[src/rtl/mips_control_fsm_if.sv]
// Control-unit bus: instruction/memory/ALU status in, datapath selects and enables out.
interface mips_control_fsm_if;
    logic [31:0] instr;
    logic        mem_waitrequest;
    logic        ALUResult0;
    logic        PCZero;

    logic [4:0]  ALUControl;
    logic [1:0]  ALUSrcA;
    logic [2:0]  ALUSrcB;
    logic [1:0]  PCSource;
    logic        PCWrite;
    logic        IRWrite;
    logic        RegWrite;
    logic        MemRead;
    logic        MemWrite;
    logic        IorD;
    logic        RegDst;
    logic        MemtoReg;
    logic        active;
    logic        illegal;

    // Control unit side.
    modport master (
        input  instr, mem_waitrequest, ALUResult0, PCZero,
        output ALUControl, ALUSrcA, ALUSrcB, PCSource, PCWrite, IRWrite,
               RegWrite, MemRead, MemWrite, IorD, RegDst, MemtoReg, active, illegal
    );

    // Datapath side.
    modport slave (
        output instr, mem_waitrequest, ALUResult0, PCZero,
        input  ALUControl, ALUSrcA, ALUSrcB, PCSource, PCWrite, IRWrite,
               RegWrite, MemRead, MemWrite, IorD, RegDst, MemtoReg, active, illegal
    );
endinterface

[src/rtl/mips_control_fsm.sv]
// Multicycle MIPS control unit: sequences fetch, decode, execute, memory and
// writeback, driving the datapath selects, enables and the ALUControl bus.
module mips_control_fsm (
    input  logic               clk,
    input  logic               rst_n,
    mips_control_fsm_if.master bus
);
    // state   | meaning
    // FETCH   | read instruction at PC, IR <= mem, PC <= PC + 4
    // DECODE  | register read, branch target into ALUOut, J resolves here
    // EXEC    | ALU op, address calc, branch compare or JR
    // MEM     | data access at ALUOut for LW/SW
    // WB      | register file write
    // HALTED  | PC reached zero or illegal instruction; only reset leaves
    typedef enum logic [2:0] {
        FETCH  = 3'd0,
        DECODE = 3'd1,
        EXEC   = 3'd2,
        MEM    = 3'd3,
        WB     = 3'd4,
        HALTED = 3'd5
    } state_t;

    localparam logic [4:0] ALU_AND   = 5'b00000;
    localparam logic [4:0] ALU_OR    = 5'b00001;
    localparam logic [4:0] ALU_ADD   = 5'b00010;
    localparam logic [4:0] ALU_XOR   = 5'b00011;
    localparam logic [4:0] ALU_SLL   = 5'b00100;
    localparam logic [4:0] ALU_SRL   = 5'b00101;
    localparam logic [4:0] ALU_SUB   = 5'b00110;
    localparam logic [4:0] ALU_SLT   = 5'b00111;
    localparam logic [4:0] ALU_SRA   = 5'b01000;
    localparam logic [4:0] ALU_SLTU  = 5'b01001;
    localparam logic [4:0] ALU_EQ    = 5'b01010;
    localparam logic [4:0] ALU_PASSA = 5'b01110;
    localparam logic [4:0] ALU_LUI   = 5'b10100;

    localparam logic [5:0] OP_RTYPE = 6'h00;
    localparam logic [5:0] OP_J     = 6'h02;
    localparam logic [5:0] OP_BEQ   = 6'h04;
    localparam logic [5:0] OP_BNE   = 6'h05;
    localparam logic [5:0] OP_ADDIU = 6'h09;
    localparam logic [5:0] OP_SLTI  = 6'h0A;
    localparam logic [5:0] OP_SLTIU = 6'h0B;
    localparam logic [5:0] OP_ANDI  = 6'h0C;
    localparam logic [5:0] OP_ORI   = 6'h0D;
    localparam logic [5:0] OP_XORI  = 6'h0E;
    localparam logic [5:0] OP_LUI   = 6'h0F;
    localparam logic [5:0] OP_LW    = 6'h23;
    localparam logic [5:0] OP_SW    = 6'h2B;

    localparam logic [5:0] FN_SLL  = 6'h00;
    localparam logic [5:0] FN_SRL  = 6'h02;
    localparam logic [5:0] FN_SRA  = 6'h03;
    localparam logic [5:0] FN_JR   = 6'h08;
    localparam logic [5:0] FN_ADDU = 6'h21;
    localparam logic [5:0] FN_SUBU = 6'h23;
    localparam logic [5:0] FN_AND  = 6'h24;
    localparam logic [5:0] FN_OR   = 6'h25;
    localparam logic [5:0] FN_XOR  = 6'h26;
    localparam logic [5:0] FN_SLT  = 6'h2A;
    localparam logic [5:0] FN_SLTU = 6'h2B;

    localparam logic [1:0] SRCA_PC    = 2'd0;
    localparam logic [1:0] SRCA_RS    = 2'd1;
    localparam logic [1:0] SRCA_SHAMT = 2'd2;

    localparam logic [2:0] SRCB_RT     = 3'd0;
    localparam logic [2:0] SRCB_FOUR   = 3'd1;
    localparam logic [2:0] SRCB_IMM_SE = 3'd2;
    localparam logic [2:0] SRCB_BR_OFS = 3'd3;
    localparam logic [2:0] SRCB_IMM_ZE = 3'd4;

    localparam logic [1:0] PCSRC_ALU    = 2'd0;
    localparam logic [1:0] PCSRC_ALUOUT = 2'd1;
    localparam logic [1:0] PCSRC_JUMP   = 2'd2;

    state_t     state;
    state_t     next_state;
    logic       illegal_q;
    logic       set_illegal;

    logic [5:0] opcode;
    logic [5:0] funct;
    logic       unused_instr_bits;

    logic [4:0] r_op;
    logic       r_alu;
    logic       r_shift;
    logic [4:0] i_op;
    logic [2:0] i_src_b;
    logic       i_alu;

    logic       is_rtype;
    logic       is_r_alu;
    logic       is_jr;
    logic       is_i_alu;
    logic       is_lw;
    logic       is_sw;
    logic       is_beq;
    logic       is_bne;
    logic       is_j;
    logic       is_legal;
    logic       branch_taken;

    logic [4:0] alu_control;
    logic [1:0] alu_src_a;
    logic [2:0] alu_src_b;
    logic [1:0] pc_source;
    logic       pc_write;
    logic       ir_write;
    logic       reg_write;
    logic       mem_read;
    logic       mem_write;
    logic       iord;
    logic       reg_dst;
    logic       mem_to_reg;

    assign opcode = bus.instr[31:26];
    assign funct  = bus.instr[5:0];
    // Register and immediate fields are consumed by the datapath, not here.
    assign unused_instr_bits = ^bus.instr[25:6];

    // Map funct and opcode onto ALU operations for the register and immediate ALU forms.
    always_comb begin
        r_op    = ALU_AND;
        r_alu   = 1'b0;
        r_shift = 1'b0;
        case (funct)
            FN_ADDU: begin r_op = ALU_ADD;  r_alu = 1'b1; end
            FN_SUBU: begin r_op = ALU_SUB;  r_alu = 1'b1; end
            FN_AND:  begin r_op = ALU_AND;  r_alu = 1'b1; end
            FN_OR:   begin r_op = ALU_OR;   r_alu = 1'b1; end
            FN_XOR:  begin r_op = ALU_XOR;  r_alu = 1'b1; end
            FN_SLT:  begin r_op = ALU_SLT;  r_alu = 1'b1; end
            FN_SLTU: begin r_op = ALU_SLTU; r_alu = 1'b1; end
            FN_SLL:  begin r_op = ALU_SLL;  r_alu = 1'b1; r_shift = 1'b1; end
            FN_SRL:  begin r_op = ALU_SRL;  r_alu = 1'b1; r_shift = 1'b1; end
            FN_SRA:  begin r_op = ALU_SRA;  r_alu = 1'b1; r_shift = 1'b1; end
            default: ;
        endcase

        i_op    = ALU_AND;
        i_src_b = SRCB_IMM_SE;
        i_alu   = 1'b0;
        case (opcode)
            OP_ADDIU: begin i_op = ALU_ADD;  i_src_b = SRCB_IMM_SE; i_alu = 1'b1; end
            OP_SLTI:  begin i_op = ALU_SLT;  i_src_b = SRCB_IMM_SE; i_alu = 1'b1; end
            OP_SLTIU: begin i_op = ALU_SLTU; i_src_b = SRCB_IMM_SE; i_alu = 1'b1; end
            OP_ANDI:  begin i_op = ALU_AND;  i_src_b = SRCB_IMM_ZE; i_alu = 1'b1; end
            OP_ORI:   begin i_op = ALU_OR;   i_src_b = SRCB_IMM_ZE; i_alu = 1'b1; end
            OP_XORI:  begin i_op = ALU_XOR;  i_src_b = SRCB_IMM_ZE; i_alu = 1'b1; end
            OP_LUI:   begin i_op = ALU_LUI;  i_src_b = SRCB_IMM_ZE; i_alu = 1'b1; end
            default: ;
        endcase
    end

    assign is_rtype = (opcode == OP_RTYPE);
    assign is_r_alu = is_rtype && r_alu;
    assign is_jr    = is_rtype && (funct == FN_JR);
    assign is_i_alu = i_alu;
    assign is_lw    = (opcode == OP_LW);
    assign is_sw    = (opcode == OP_SW);
    assign is_beq   = (opcode == OP_BEQ);
    assign is_bne   = (opcode == OP_BNE);
    assign is_j     = (opcode == OP_J);
    assign is_legal = is_r_alu || is_jr || is_i_alu || is_lw || is_sw ||
                      is_beq || is_bne || is_j;

    // BEQ takes on a set compare bit, BNE on a clear one.
    assign branch_taken = is_beq ? bus.ALUResult0 : !bus.ALUResult0;

    // Next state and datapath controls; everything is held at zero while in reset.
    always_comb begin
        next_state  = state;
        set_illegal = 1'b0;
        alu_control = ALU_AND;
        alu_src_a   = SRCA_PC;
        alu_src_b   = SRCB_RT;
        pc_source   = PCSRC_ALU;
        pc_write    = 1'b0;
        ir_write    = 1'b0;
        reg_write   = 1'b0;
        mem_read    = 1'b0;
        mem_write   = 1'b0;
        iord        = 1'b0;
        reg_dst     = 1'b0;
        mem_to_reg  = 1'b0;
        if (rst_n) begin
            case (state)
                FETCH: begin
                    if (bus.PCZero) begin
                        next_state = HALTED;
                    end else begin
                        mem_read    = 1'b1;
                        alu_src_a   = SRCA_PC;
                        alu_src_b   = SRCB_FOUR;
                        alu_control = ALU_ADD;
                        if (!bus.mem_waitrequest) begin
                            ir_write   = 1'b1;
                            pc_write   = 1'b1;
                            pc_source  = PCSRC_ALU;
                            next_state = DECODE;
                        end
                    end
                end
                DECODE: begin
                    alu_src_a   = SRCA_PC;
                    alu_src_b   = SRCB_BR_OFS;
                    alu_control = ALU_ADD;
                    if (is_j) begin
                        pc_write   = 1'b1;
                        pc_source  = PCSRC_JUMP;
                        next_state = FETCH;
                    end else if (!is_legal) begin
                        set_illegal = 1'b1;
                        next_state  = HALTED;
                    end else begin
                        next_state = EXEC;
                    end
                end
                EXEC: begin
                    alu_src_a  = SRCA_RS;
                    next_state = FETCH;
                    if (is_r_alu) begin
                        alu_src_a   = r_shift ? SRCA_SHAMT : SRCA_RS;
                        alu_src_b   = SRCB_RT;
                        alu_control = r_op;
                        next_state  = WB;
                    end else if (is_i_alu) begin
                        alu_src_b   = i_src_b;
                        alu_control = i_op;
                        next_state  = WB;
                    end else if (is_lw || is_sw) begin
                        alu_src_b   = SRCB_IMM_SE;
                        alu_control = ALU_ADD;
                        next_state  = MEM;
                    end else if (is_beq || is_bne) begin
                        alu_src_b   = SRCB_RT;
                        alu_control = ALU_EQ;
                        if (branch_taken) begin
                            pc_write  = 1'b1;
                            pc_source = PCSRC_ALUOUT;
                        end
                    end else if (is_jr) begin
                        alu_control = ALU_PASSA;
                        pc_write    = 1'b1;
                        pc_source   = PCSRC_ALU;
                    end
                end
                MEM: begin
                    iord      = 1'b1;
                    mem_read  = is_lw;
                    mem_write = is_sw;
                    if (!bus.mem_waitrequest) begin
                        next_state = is_lw ? WB : FETCH;
                    end
                end
                WB: begin
                    reg_write  = 1'b1;
                    mem_to_reg = is_lw;
                    reg_dst    = is_rtype;
                    next_state = FETCH;
                end
                HALTED: begin
                    next_state = HALTED;
                end
                default: begin
                    next_state = HALTED;
                end
            endcase
        end
    end

    // State register and sticky illegal flag; a low rst_n at the edge restarts in FETCH.
    always_ff @(posedge clk) begin
        if (!rst_n) begin
            state     <= FETCH;
            illegal_q <= 1'b0;
        end else begin
            state <= next_state;
            if (set_illegal) begin
                illegal_q <= 1'b1;
            end
        end
    end

    assign bus.ALUControl = alu_control;
    assign bus.ALUSrcA    = alu_src_a;
    assign bus.ALUSrcB    = alu_src_b;
    assign bus.PCSource   = pc_source;
    assign bus.PCWrite    = pc_write;
    assign bus.IRWrite    = ir_write;
    assign bus.RegWrite   = reg_write;
    assign bus.MemRead    = mem_read;
    assign bus.MemWrite   = mem_write;
    assign bus.IorD       = iord;
    assign bus.RegDst     = reg_dst;
    assign bus.MemtoReg   = mem_to_reg;
    assign bus.active     = rst_n && (state != HALTED);
    assign bus.illegal    = rst_n && illegal_q;
endmodule

[src/flat_wrapper.sv]
// flat-port wrapper written by rule: the top's interface ports become plain ports
module mips_control_fsm_flat 
  (clk, rst_n, bus_instr, bus_mem_waitrequest, bus_ALUResult0, bus_PCZero, bus_ALUControl, bus_ALUSrcA, bus_ALUSrcB, bus_PCSource, bus_PCWrite, bus_IRWrite, bus_RegWrite, bus_MemRead, bus_MemWrite, bus_IorD, bus_RegDst, bus_MemtoReg, bus_active, bus_illegal);
  mips_control_fsm_if bus_i ();
  input  logic clk;
  input  logic rst_n;
  input wire logic [$bits(bus_i.instr)-1:0] bus_instr;
  input wire logic [$bits(bus_i.mem_waitrequest)-1:0] bus_mem_waitrequest;
  input wire logic [$bits(bus_i.ALUResult0)-1:0] bus_ALUResult0;
  input wire logic [$bits(bus_i.PCZero)-1:0] bus_PCZero;
  output wire logic [$bits(bus_i.ALUControl)-1:0] bus_ALUControl;
  output wire logic [$bits(bus_i.ALUSrcA)-1:0] bus_ALUSrcA;
  output wire logic [$bits(bus_i.ALUSrcB)-1:0] bus_ALUSrcB;
  output wire logic [$bits(bus_i.PCSource)-1:0] bus_PCSource;
  output wire logic [$bits(bus_i.PCWrite)-1:0] bus_PCWrite;
  output wire logic [$bits(bus_i.IRWrite)-1:0] bus_IRWrite;
  output wire logic [$bits(bus_i.RegWrite)-1:0] bus_RegWrite;
  output wire logic [$bits(bus_i.MemRead)-1:0] bus_MemRead;
  output wire logic [$bits(bus_i.MemWrite)-1:0] bus_MemWrite;
  output wire logic [$bits(bus_i.IorD)-1:0] bus_IorD;
  output wire logic [$bits(bus_i.RegDst)-1:0] bus_RegDst;
  output wire logic [$bits(bus_i.MemtoReg)-1:0] bus_MemtoReg;
  output wire logic [$bits(bus_i.active)-1:0] bus_active;
  output wire logic [$bits(bus_i.illegal)-1:0] bus_illegal;
  assign bus_i.instr = bus_instr;
  assign bus_i.mem_waitrequest = bus_mem_waitrequest;
  assign bus_i.ALUResult0 = bus_ALUResult0;
  assign bus_i.PCZero = bus_PCZero;
  assign bus_ALUControl = bus_i.ALUControl;
  assign bus_ALUSrcA = bus_i.ALUSrcA;
  assign bus_ALUSrcB = bus_i.ALUSrcB;
  assign bus_PCSource = bus_i.PCSource;
  assign bus_PCWrite = bus_i.PCWrite;
  assign bus_IRWrite = bus_i.IRWrite;
  assign bus_RegWrite = bus_i.RegWrite;
  assign bus_MemRead = bus_i.MemRead;
  assign bus_MemWrite = bus_i.MemWrite;
  assign bus_IorD = bus_i.IorD;
  assign bus_RegDst = bus_i.RegDst;
  assign bus_MemtoReg = bus_i.MemtoReg;
  assign bus_active = bus_i.active;
  assign bus_illegal = bus_i.illegal;
  mips_control_fsm u_core (.clk(clk), .rst_n(rst_n), .bus(bus_i));
endmodule
[config.mk]
export PLATFORM = asap7
export DESIGN_NAME = mips_control_fsm_flat
export DESIGN_NICKNAME = d
export VERILOG_FILES = /design/src/rtl/mips_control_fsm_if.sv /design/src/rtl/mips_control_fsm.sv /design/src/flat_wrapper.sv
export SDC_FILE = /design/constraint.sdc
export NUM_CORES = 1
export LEC_CHECK = 0
export CELL_PAD_IN_SITES_DETAIL_PLACEMENT = 1
export CELL_PAD_IN_SITES_GLOBAL_PLACEMENT = 1
export CORE_AREA = 1 1 8.1 6.2
export CORNER = TC
export DETAILED_ROUTE_END_ITERATION = 7
export DIE_AREA = 0 0 9.1 7.2
export DONT_BUFFER_PORTS = 1
export PLACE_DENSITY_LB_ADDON = 0.1
export SLEW_MARGIN = 0
export SYNTH_ARGS = -nofsm -noshare
export SYNTH_HDL_FRONTEND = slang
export SYNTH_SLANG_ARGS = --single-unit
[constraint.sdc]
# times in ps, capacitances in fF
create_clock -name clk -period 410 [get_ports clk]
set_clock_uncertainty 15 [all_clocks]
set_input_delay 82 -clock clk [delete_from_list [all_inputs] [get_ports clk]]
set_output_delay 82 -clock clk [all_outputs]
set_load 10 [all_outputs]
Yosys cells after proc, flatten, opt, wreduce, memory -nomap -nowiden. Cells that the tools add are included.

Bits in registers: 4. Input port bits: 37. Output and inout bits: 22. Word-level logic and storage cells: 126.

Equality and inequality tests: 29. Multiplexer cells: 73. Reductions and logical operators: 22.

Operators by type and width (number): $eq 6x6->1 const B (9); $eq 6x4->1 const B (8); $mux 3 (12); $pmux 4 s9 (1); $mux 1 (35); $pmux 5 s6 (1); $mux 5 (5); $mux 2 (12); $eq 6x2->1 const B (3); $pmux 3 s5 (1); $pmux 5 s3 (1); $eq 6x3->1 const B (2); $logic_not 6->1 (2); $reduce_or 10->1 (1); $logic_or 1x1->1 (9); $pmux 3 s3 (1); $reduce_or 7->1 (1); $eq 3x2->1 const B (2); $ne 3x3->1 const B (2); $logic_and 1x1->1 (4); $mux 4 (1); $pmux 2 s2 (1); $reduce_or 4->1 (1); $eq 3x1->1 const B (1); other kinds (8) (8).

Longest topological paths before layout. Gate-level depths: netlist of run 1.

Depth after elaboration: 15. Gate-level depth with buffers: 8. Mapped depth without buffers: 6.

Worst setup path before layout of run 1. No wires, ideal clock.

Path kind: input -> output. Start point: input bus_instr[3]. End point: output bus_ALUSrcA[1]. Arrival time: 320.1 ps. Required time: 313.0 ps. Path slack: -7.1 ps. Stages on the path: 8. Path buffers: 2. Cell sequence: BUFx2 -> INVx1 -> AND4x1 -> NOR2x1 -> AO21x1 -> BUFx6f -> OR5x1 -> NOR2x1.

Longest elaborated chain between the ends: 7. Elaborated cells on any way between the ends: 19. Those cells by class: eq/ne (9); mux (6); reduce/logical (4).

Ends and longest elaborated chain: start: declaration (RTL line flat_wrapper.sv:7) `input wire logic [$bits(bus_i.instr)-1:0] bus_instr;`; $eq 6x6->1, or another cell as far along (RTL line mips_control_fsm.sv:129) `case (funct)`; $reduce_or 10->1 (no line) or $reduce_or 3->1 (tied branches); $mux 1 (RTL line mips_control_fsm.sv:129); $logic_and 1x1->1 or $mux 2 (tied branches) (RTL line mips_control_fsm.sv:159, mips_control_fsm.sv:226); $mux 2 * (RTL line mips_control_fsm.sv:225) `if (is_r_alu) begin`; $mux 2 *; $mux 2 * (RTL line mips_control_fsm.sv:189) `if (rst_n) begin`; end: declaration (RTL line flat_wrapper.sv:12) `output wire logic [$bits(bus_i.ALUSrcA)-1:0] bus_ALUSrcA;`.

Every way passes the cells marked *; elsewhere a longest branch is shown, timed or not.

Worst setup path in the final report of run 1.
Start point: input bus_instr[29]. End point: output bus_ALUSrcA[0].

Longest elaborated chain between the ends: 5.

Ends and longest elaborated chain: $logic_not 6->1 (RTL line mips_control_fsm.sv:158) `assign is_rtype = (opcode == OP_RTYPE);`; $logic_and 1x1->1 (RTL line mips_control_fsm.sv:159) `assign is_r_alu = is_rtype && r_alu;`; $mux 2 (RTL line mips_control_fsm.sv:225); $mux 2; $mux 2 (RTL line mips_control_fsm.sv:189).

No other way between the ends.

==> metrics.cfg, run 1 <==
[sta]
period_share=0.977
maxSlewViolCount=0
max_freq_mhz=2500
hold_slack_ps=37.6
fin_tns_setup_ps=0
tightestPinTransition_ps=99.2
rsz0062_at_grt=no
slew_headroom=0.690
finalHoldViolCount=0
setup_violations=0
fin_crit_ps=400

[floorplanning]
initial_core_util=0.433
die_width_um=9.10
die_y_um=7.20
design.portCount=59
dieArea_um2=65.5
coreArea_um2=34.4
rows=18

[drt]
wl_m2_um=160
vias=1377
wl_m3_um=168
drt-vias-per-instance=7.13
finalWirelength_um=392
drt_first_pass_iters=3
postRouteAntennaNets=0
drt_iter0_drc=29
wl_per_cell_um=2.03
wl_m4_um=42
drc=0

[grt]
overflow=0
grt_first_pass_wirelength_um=614
track_usage=0.0739
grt_max_degree=12
grt_pass1_vias=1320

[clock_tree]
cts-htree-levels=1
cts_setup_buffers=0
post_cts_resized=0
cts_buffer_depth=2
insertion_delay_ps=35
clk_pin_slew_ps=10
cts_made_buffers=3
root_buffer=BUFx2
ctsHoldBuffers=0
clock-sinks=4
tritoncts=built

[worst_setup_path]
path_cells=OR3x1 > OR5x1 > AO21x1 > OR5x1 > AND2x4
crit_top_cell=OR5x1
rrSetupSlack_ps=173
max_stage_delay_ps=64
crit_path_top_delay_cell=OR5x1
worstSetupPathType=input pin to output port
worst_setup_path_start_kind=input pin
end_kind=output port
crit_required_ps=313
crit_arrival_ps=303
worstPathMaxFanout=5

[synth]
synthesis.nets=189
synth.cell_area_um2=14.9
synth.ff_latch_count=4
yosysWarnings=1
yosys.area.top_type_share=0.0881
synth.avg_cell_area_um2=0.0980
synth-seq-area-share=0.0783
netlist_instances=152
synth_area_leaders=AND2x2 8.8%, DFFHQNx1 7.8%, OR3x1 7.0%, AND3x1 5.9%, AO21x1 5.9%
yosys.area.top_type=AND2x2
synth.distinct_cells=30

[power_and_ir_drop]
cellLeakagePower_nw=15.5
pwr-share-seq=0.196
ir_drop_mv=1.71
switching_share=0.509
p_int_mw=0.0606
finalPower_mw=0.124
pwr-share-comb=0.706
p_switching_mw=0.0629
powerDensity_nw_per_um2=7450
clock_power_share=0.097

[placed_design]
dp_hpwl_um=329
gp_congestion=0.520
port_buffers=0

[run]
maxCapViolCount=0

[finish]
num-fill-cells=285
antennaDiodeCount=0
layout.nets=196
synthToLayoutAreaGrowth_pct=11.3
register_area_um2=1.17
multi_input_area_um2=12.0
post_route_cells_drive_above_1_share=0.376

[status]
outcome=complete, no violations

[hold_path]
min_path_type=input pin to flop

[cells in the mapped netlist]
cell and instances:
OAI21x1 1, OR4x2 1, INVx1 20, AND4x1 5, BUFx3 5, OR4x1 6
XOR2x2 2, OR5x1 2, AND3x1 10, INVx2 1, AND2x4 1, AND2x2 15
OA211x2 5, AND5x1 2, OA31x2 1, DFFHQNx1 4, BUFx6f 1, NOR2x1 8
AO32x1 2, OR2x2 2, AO21x1 10, OA21x2 8, BUFx2 3, BUFx4f 1
NAND2x1 10, OR2x4 1, OR3x1 12, AOI21x1 7, XNOR2x2 5, OAI22x1 1
[area by class of cell]
cell class,instances,share of cell area
Clock buffer,3,0.0132
Inverter,21,0.0562
Multi-Input combinational cell,117,0.723
Sequential cell,4,0.0703
Tap cell,36,0.0633
Timing Repair Buffer,12,0.0738
[critical path: cells and delay by family]
family | cells | cell delay, ps
AO/OA/AOI/OAI | 1 | 36
AND/OR/NAND/NOR | 4 | 183
[per-stage QoR]
stage | setup slack (ps) | cells | utilization | cell area, um^2
floorplan | 3.38 | 152 | - | 15.0
global placement | 9.65 | 190 | 0.475 | 16.3
detailed placement | 9.39 | 190 | 0.475 | 16.3
CTS | 9.32 | 193 | 0.481 | 16.5
global route | 2.44 | 193 | 0.483 | 16.6
finish | 9.54 | 193 | 0.483 | 16.6
[sequential cells by signal, indices dropped and copies added (netlist names)]
register and count:
u_core.state 3, u_core.illegal_q 1
[power by group through the flow]
stage | sequential, mW | combinational [mW] | clock, mW
4_1_cts | 0.0243 | 0.0873 | 0.0120
2_1_floorplan | 0.0231 | 0.0807 | 0
6_report | 0.0242 | 0.0873 | 0.0120
5_1_grt | 0.0246 | 0.0901 | 0.0132
3_5_place_dp | 0.0245 | 0.0872 | 0
3_3_place_gp | 0.0242 | 0.0861 | 0
[cell families after synthesis]
family	Yosys count	synth area share
and+or+nand+nor	75	0.467
AOI/OAI and AO/OA	35	0.255
DFF	4	0.0783
xor gates and xnor gates	7	0.0753
buffers and inverters	31	0.124
[cells in the final DEF (no fill, tap or decap), types with 7 or more instances in the layout]
cell type  count
BUFx3          9
OA21x2         8
NAND2x1        9
NOR2x1         7
AO21x1        10
INVx1         20
AOI21x1        7
AND2x2        15
AND3x1        10
OR3x1         12
[final timing paths]
kind / to / cells after the start / from
worst max-delay path: bus_ALUSrcA[0] / 5 / bus_instr[29]
worst min-delay path: u_core.illegal_q$_SDFFE_PN0P_ / 1 / rst_n
worst max register to register: u_core.state[2]$_SDFFE_PN0P_ / 5 / u_core.state[1]$_SDFFE_PN0P_
worst min register to register: u_core.illegal_q$_SDFFE_PN0P_ / 2 / u_core.illegal_q$_SDFFE_PN0P_
[layer usage]
layer  GRT usage  share of wire  vias to the layer above
M1             -              -                      539
M2         0.175           0.41                      723
M3         0.134           0.43                       90
M4        0.0299           0.11                       25
M5        0.0231          0.051                        0
M6             0              0                        0
M7             0              0                        -
(Power assumes the default switching activity.)
==> run 2, diff against run 1 <==
--- a/config.mk
+++ b/config.mk
@@ -5,12 +5,13 @@
 export SDC_FILE = /design/constraint.sdc
 export NUM_CORES = 1
 export LEC_CHECK = 0
+export ABC_AREA = 1
 export CELL_PAD_IN_SITES_DETAIL_PLACEMENT = 1
 export CELL_PAD_IN_SITES_GLOBAL_PLACEMENT = 1
-export CORE_AREA = 1 1 8.1 6.2
+export CORE_AREA = 1 1 8 6.1
 export CORNER = TC
 export DETAILED_ROUTE_END_ITERATION = 7
-export DIE_AREA = 0 0 9.1 7.2
+export DIE_AREA = 0 0 9 7.1
 export DONT_BUFFER_PORTS = 1
 export PLACE_DENSITY_LB_ADDON = 0.1
 export SLEW_MARGIN = 0
==> metrics.cfg, run 2 <==
[grt]
overflow=0
grt_first_pass_wirelength_um=593
track_usage=0.0728
grt_pass1_vias=1250
grt_max_degree=9

[worst_setup_path]
max_stage_delay_ps=67
crit_arrival_ps=294
worst_setup_path_start_kind=flop
worstSetupPathType=flop to output port
end_kind=output port
crit_required_ps=313
crit_family=simple AND/OR/NAND/NOR gates
worstPathMaxFanout=7
crit_top_cell=INVx1
path_cells=INVx1 > AND3x1 > AND2x2 > INVx1 > AOI21x1
path_buf_inv=2
crit_path_top_delay_cell=DFFHQNx1

[power_and_ir_drop]
pwr-share-comb=0.703
p_int_mw=0.0543
powerDensity_nw_per_um2=8150
switching_share=0.578
cellLeakagePower_nw=12.9
pwr-share-seq=0.202
clock_power_share=0.095
ir_drop_mv=1.31
p_switching_mw=0.0743

[sta]
setup_violations=0
max_freq_mhz=2560
fin_tns_setup_ps=0
finalHoldViolCount=0
slew_headroom=0.686
tightestPinTransition_ps=101
fin_crit_ps=390
rsz0062_at_grt=no
maxSlewViolCount=0
period_share=0.952
hold_slack_ps=39.7

[synth]
synth_area_leaders=AND3x1 10%, AOI21x1 9.8%, NOR2x1 8.6%, DFFHQNx1 8.1%, INVx1 7.9%
yosysWarnings=1
synth-seq-area-share=0.0815
synth.avg_cell_area_um2=0.100
synth.cell_area_um2=14.3
yosys.area.top_type=AND3x1
synth.ff_latch_count=4
netlist_instances=143
synth_ff_type=DFFHQNx1
synth.distinct_cells=28
async_reset_ff_frac=0
synth.most_common_cell=INVx1
synthesis.nets=180
yosys.area.top_type_share=0.104
synthTopCellsByCount=26 x INVx1, 17 x AND3x1, 14 x NOR2x1

[finish]
largest-register=u_core.state
num-fill-cells=260
register_area_um2=1.17
largestRegisters=u_core.state x3, u_core.illegal_q x1
synthToLayoutAreaGrowth_pct=10.2
largest_register_ffs=3
layout_common_cells=26 x INVx1, 17 x AND3x1, 14 x NOR2x1
layout.nets=187
multi_input_area_um2=11.7
finalNonFillerCells=184
antennaDiodeCount=0
final_common_cell=INVx1
post_route_cells_drive_above_1_share=0.216

[drt]
drt_first_pass_iters=3
finalWirelength_um=370
drt-vias-per-instance=6.69
drt_iter0_drc=27
vias=1231
drc=0
postRouteAntennaNets=0
wl_per_cell_um=2.01

[floorplanning]
die_y_um=7.10
coreArea_um2=33.9
die_width_um=9
initial_core_util=0.423
rows=18
dieArea_um2=63.9
design.portCount=59

[clock_tree]
ctsHoldBuffers=0
clock-sinks=4
cts_buffer_depth=2
cts_made_buffers=3
insertion_delay_ps=34
post_cts_resized=0
clk_pin_slew_ps=10
cts_setup_buffers=0
root_buffer=BUFx2
cts-htree-levels=1
tritoncts=built

[placed_design]
port_buffers=0
place_inst=181
dp_hpwl_um=324
gp_congestion=0.512

[hold_path]
min_path_type=input pin to flop

[run]
maxCapViolCount=0

[status]
outcome=complete, no violations

-- run 2: cell count changes after synthesis, moves of 6 or more --
cell and delta:
INVx1 +6, NOR2x1 +6, NAND3x1 +6, AND3x1 +7
OR3x1 -11, AO21x1 -6, OAI21x1 +6
-- run 2: per-layer routing --
metal  wire, um  up-vias  GRT usage
M1            -      493          -
M2          166      649      0.183
M3          151       71      0.128
M4           39       18     0.0338
M5           12        0     0.0124
M6            0        0          0
M7            0        -          0
-- run 2: worst register-to-register path, stage delays in order (launching register included) --
cell and delay (ps):
DFFHQNx1 65, INVx1 21, NAND2x1 24, NOR2x2 27, NOR2x1 30, NAND3x1 17
NAND3x1 20, AOI21x1 13, AOI21x1 14
-- run 2: kinds of logic after synthesis --
logic type	Yosys count	share of synthesized area
AO/OA/AOI/OAI	33	0.266
buffers and inverters	29	0.101
flip-flops	4	0.0815
AND/OR/NAND/NOR	77	0.552
-- run 2: worst paths after layout --
check                                 from                             to  slack (ps)  depth (start not counted)
max reg2reg   u_core.state[0]$_SDFFE_PN0P_   u_core.state[2]$_SDFFE_PN0P_         151                          8
max           u_core.state[1]$_SDFFE_PN0P_              bus_ALUControl[0]          20                          5
min                                  rst_n   u_core.state[2]$_SDFFE_PN0P_          40                          2
min reg2reg  u_core.illegal_q$_SDFFE_PN0P_  u_core.illegal_q$_SDFFE_PN0P_          41                          1
-- run 2: final cells by class --
type,count,area share
clock buffers,3,0.0139
flip-flops and latches,4,0.0739
well taps,36,0.0665
inverters,26,0.0721
multi-input cells,110,0.742
repair buffers,5,0.0314
-- run 2: stage by stage --
step	util	worst slack, ps	cell area (um^2)	power, mW
3_5_place_dp	0.460	34.5	15.6	0.117
4_1_cts	0.466	21.0	15.8	0.128
6_report	0.466	19.5	15.8	0.129
5_1_grt	0.466	8.05	15.8	0.133
3_3_place_gp	0.460	37.9	15.6	0.116
2_1_floorplan	-	23.4	14.3	0.109
-- run 2: power groups by stage --
stage	combinational (mW)	sequential [mW]	clock, mW
floorplan	0.0843	0.0245	0
global placement	0.0902	0.0256	0
detailed placement	0.0910	0.0256	0
CTS	0.0909	0.0256	0.0120
global route	0.0946	0.0260	0.0124
finish	0.0904	0.0260	0.0122
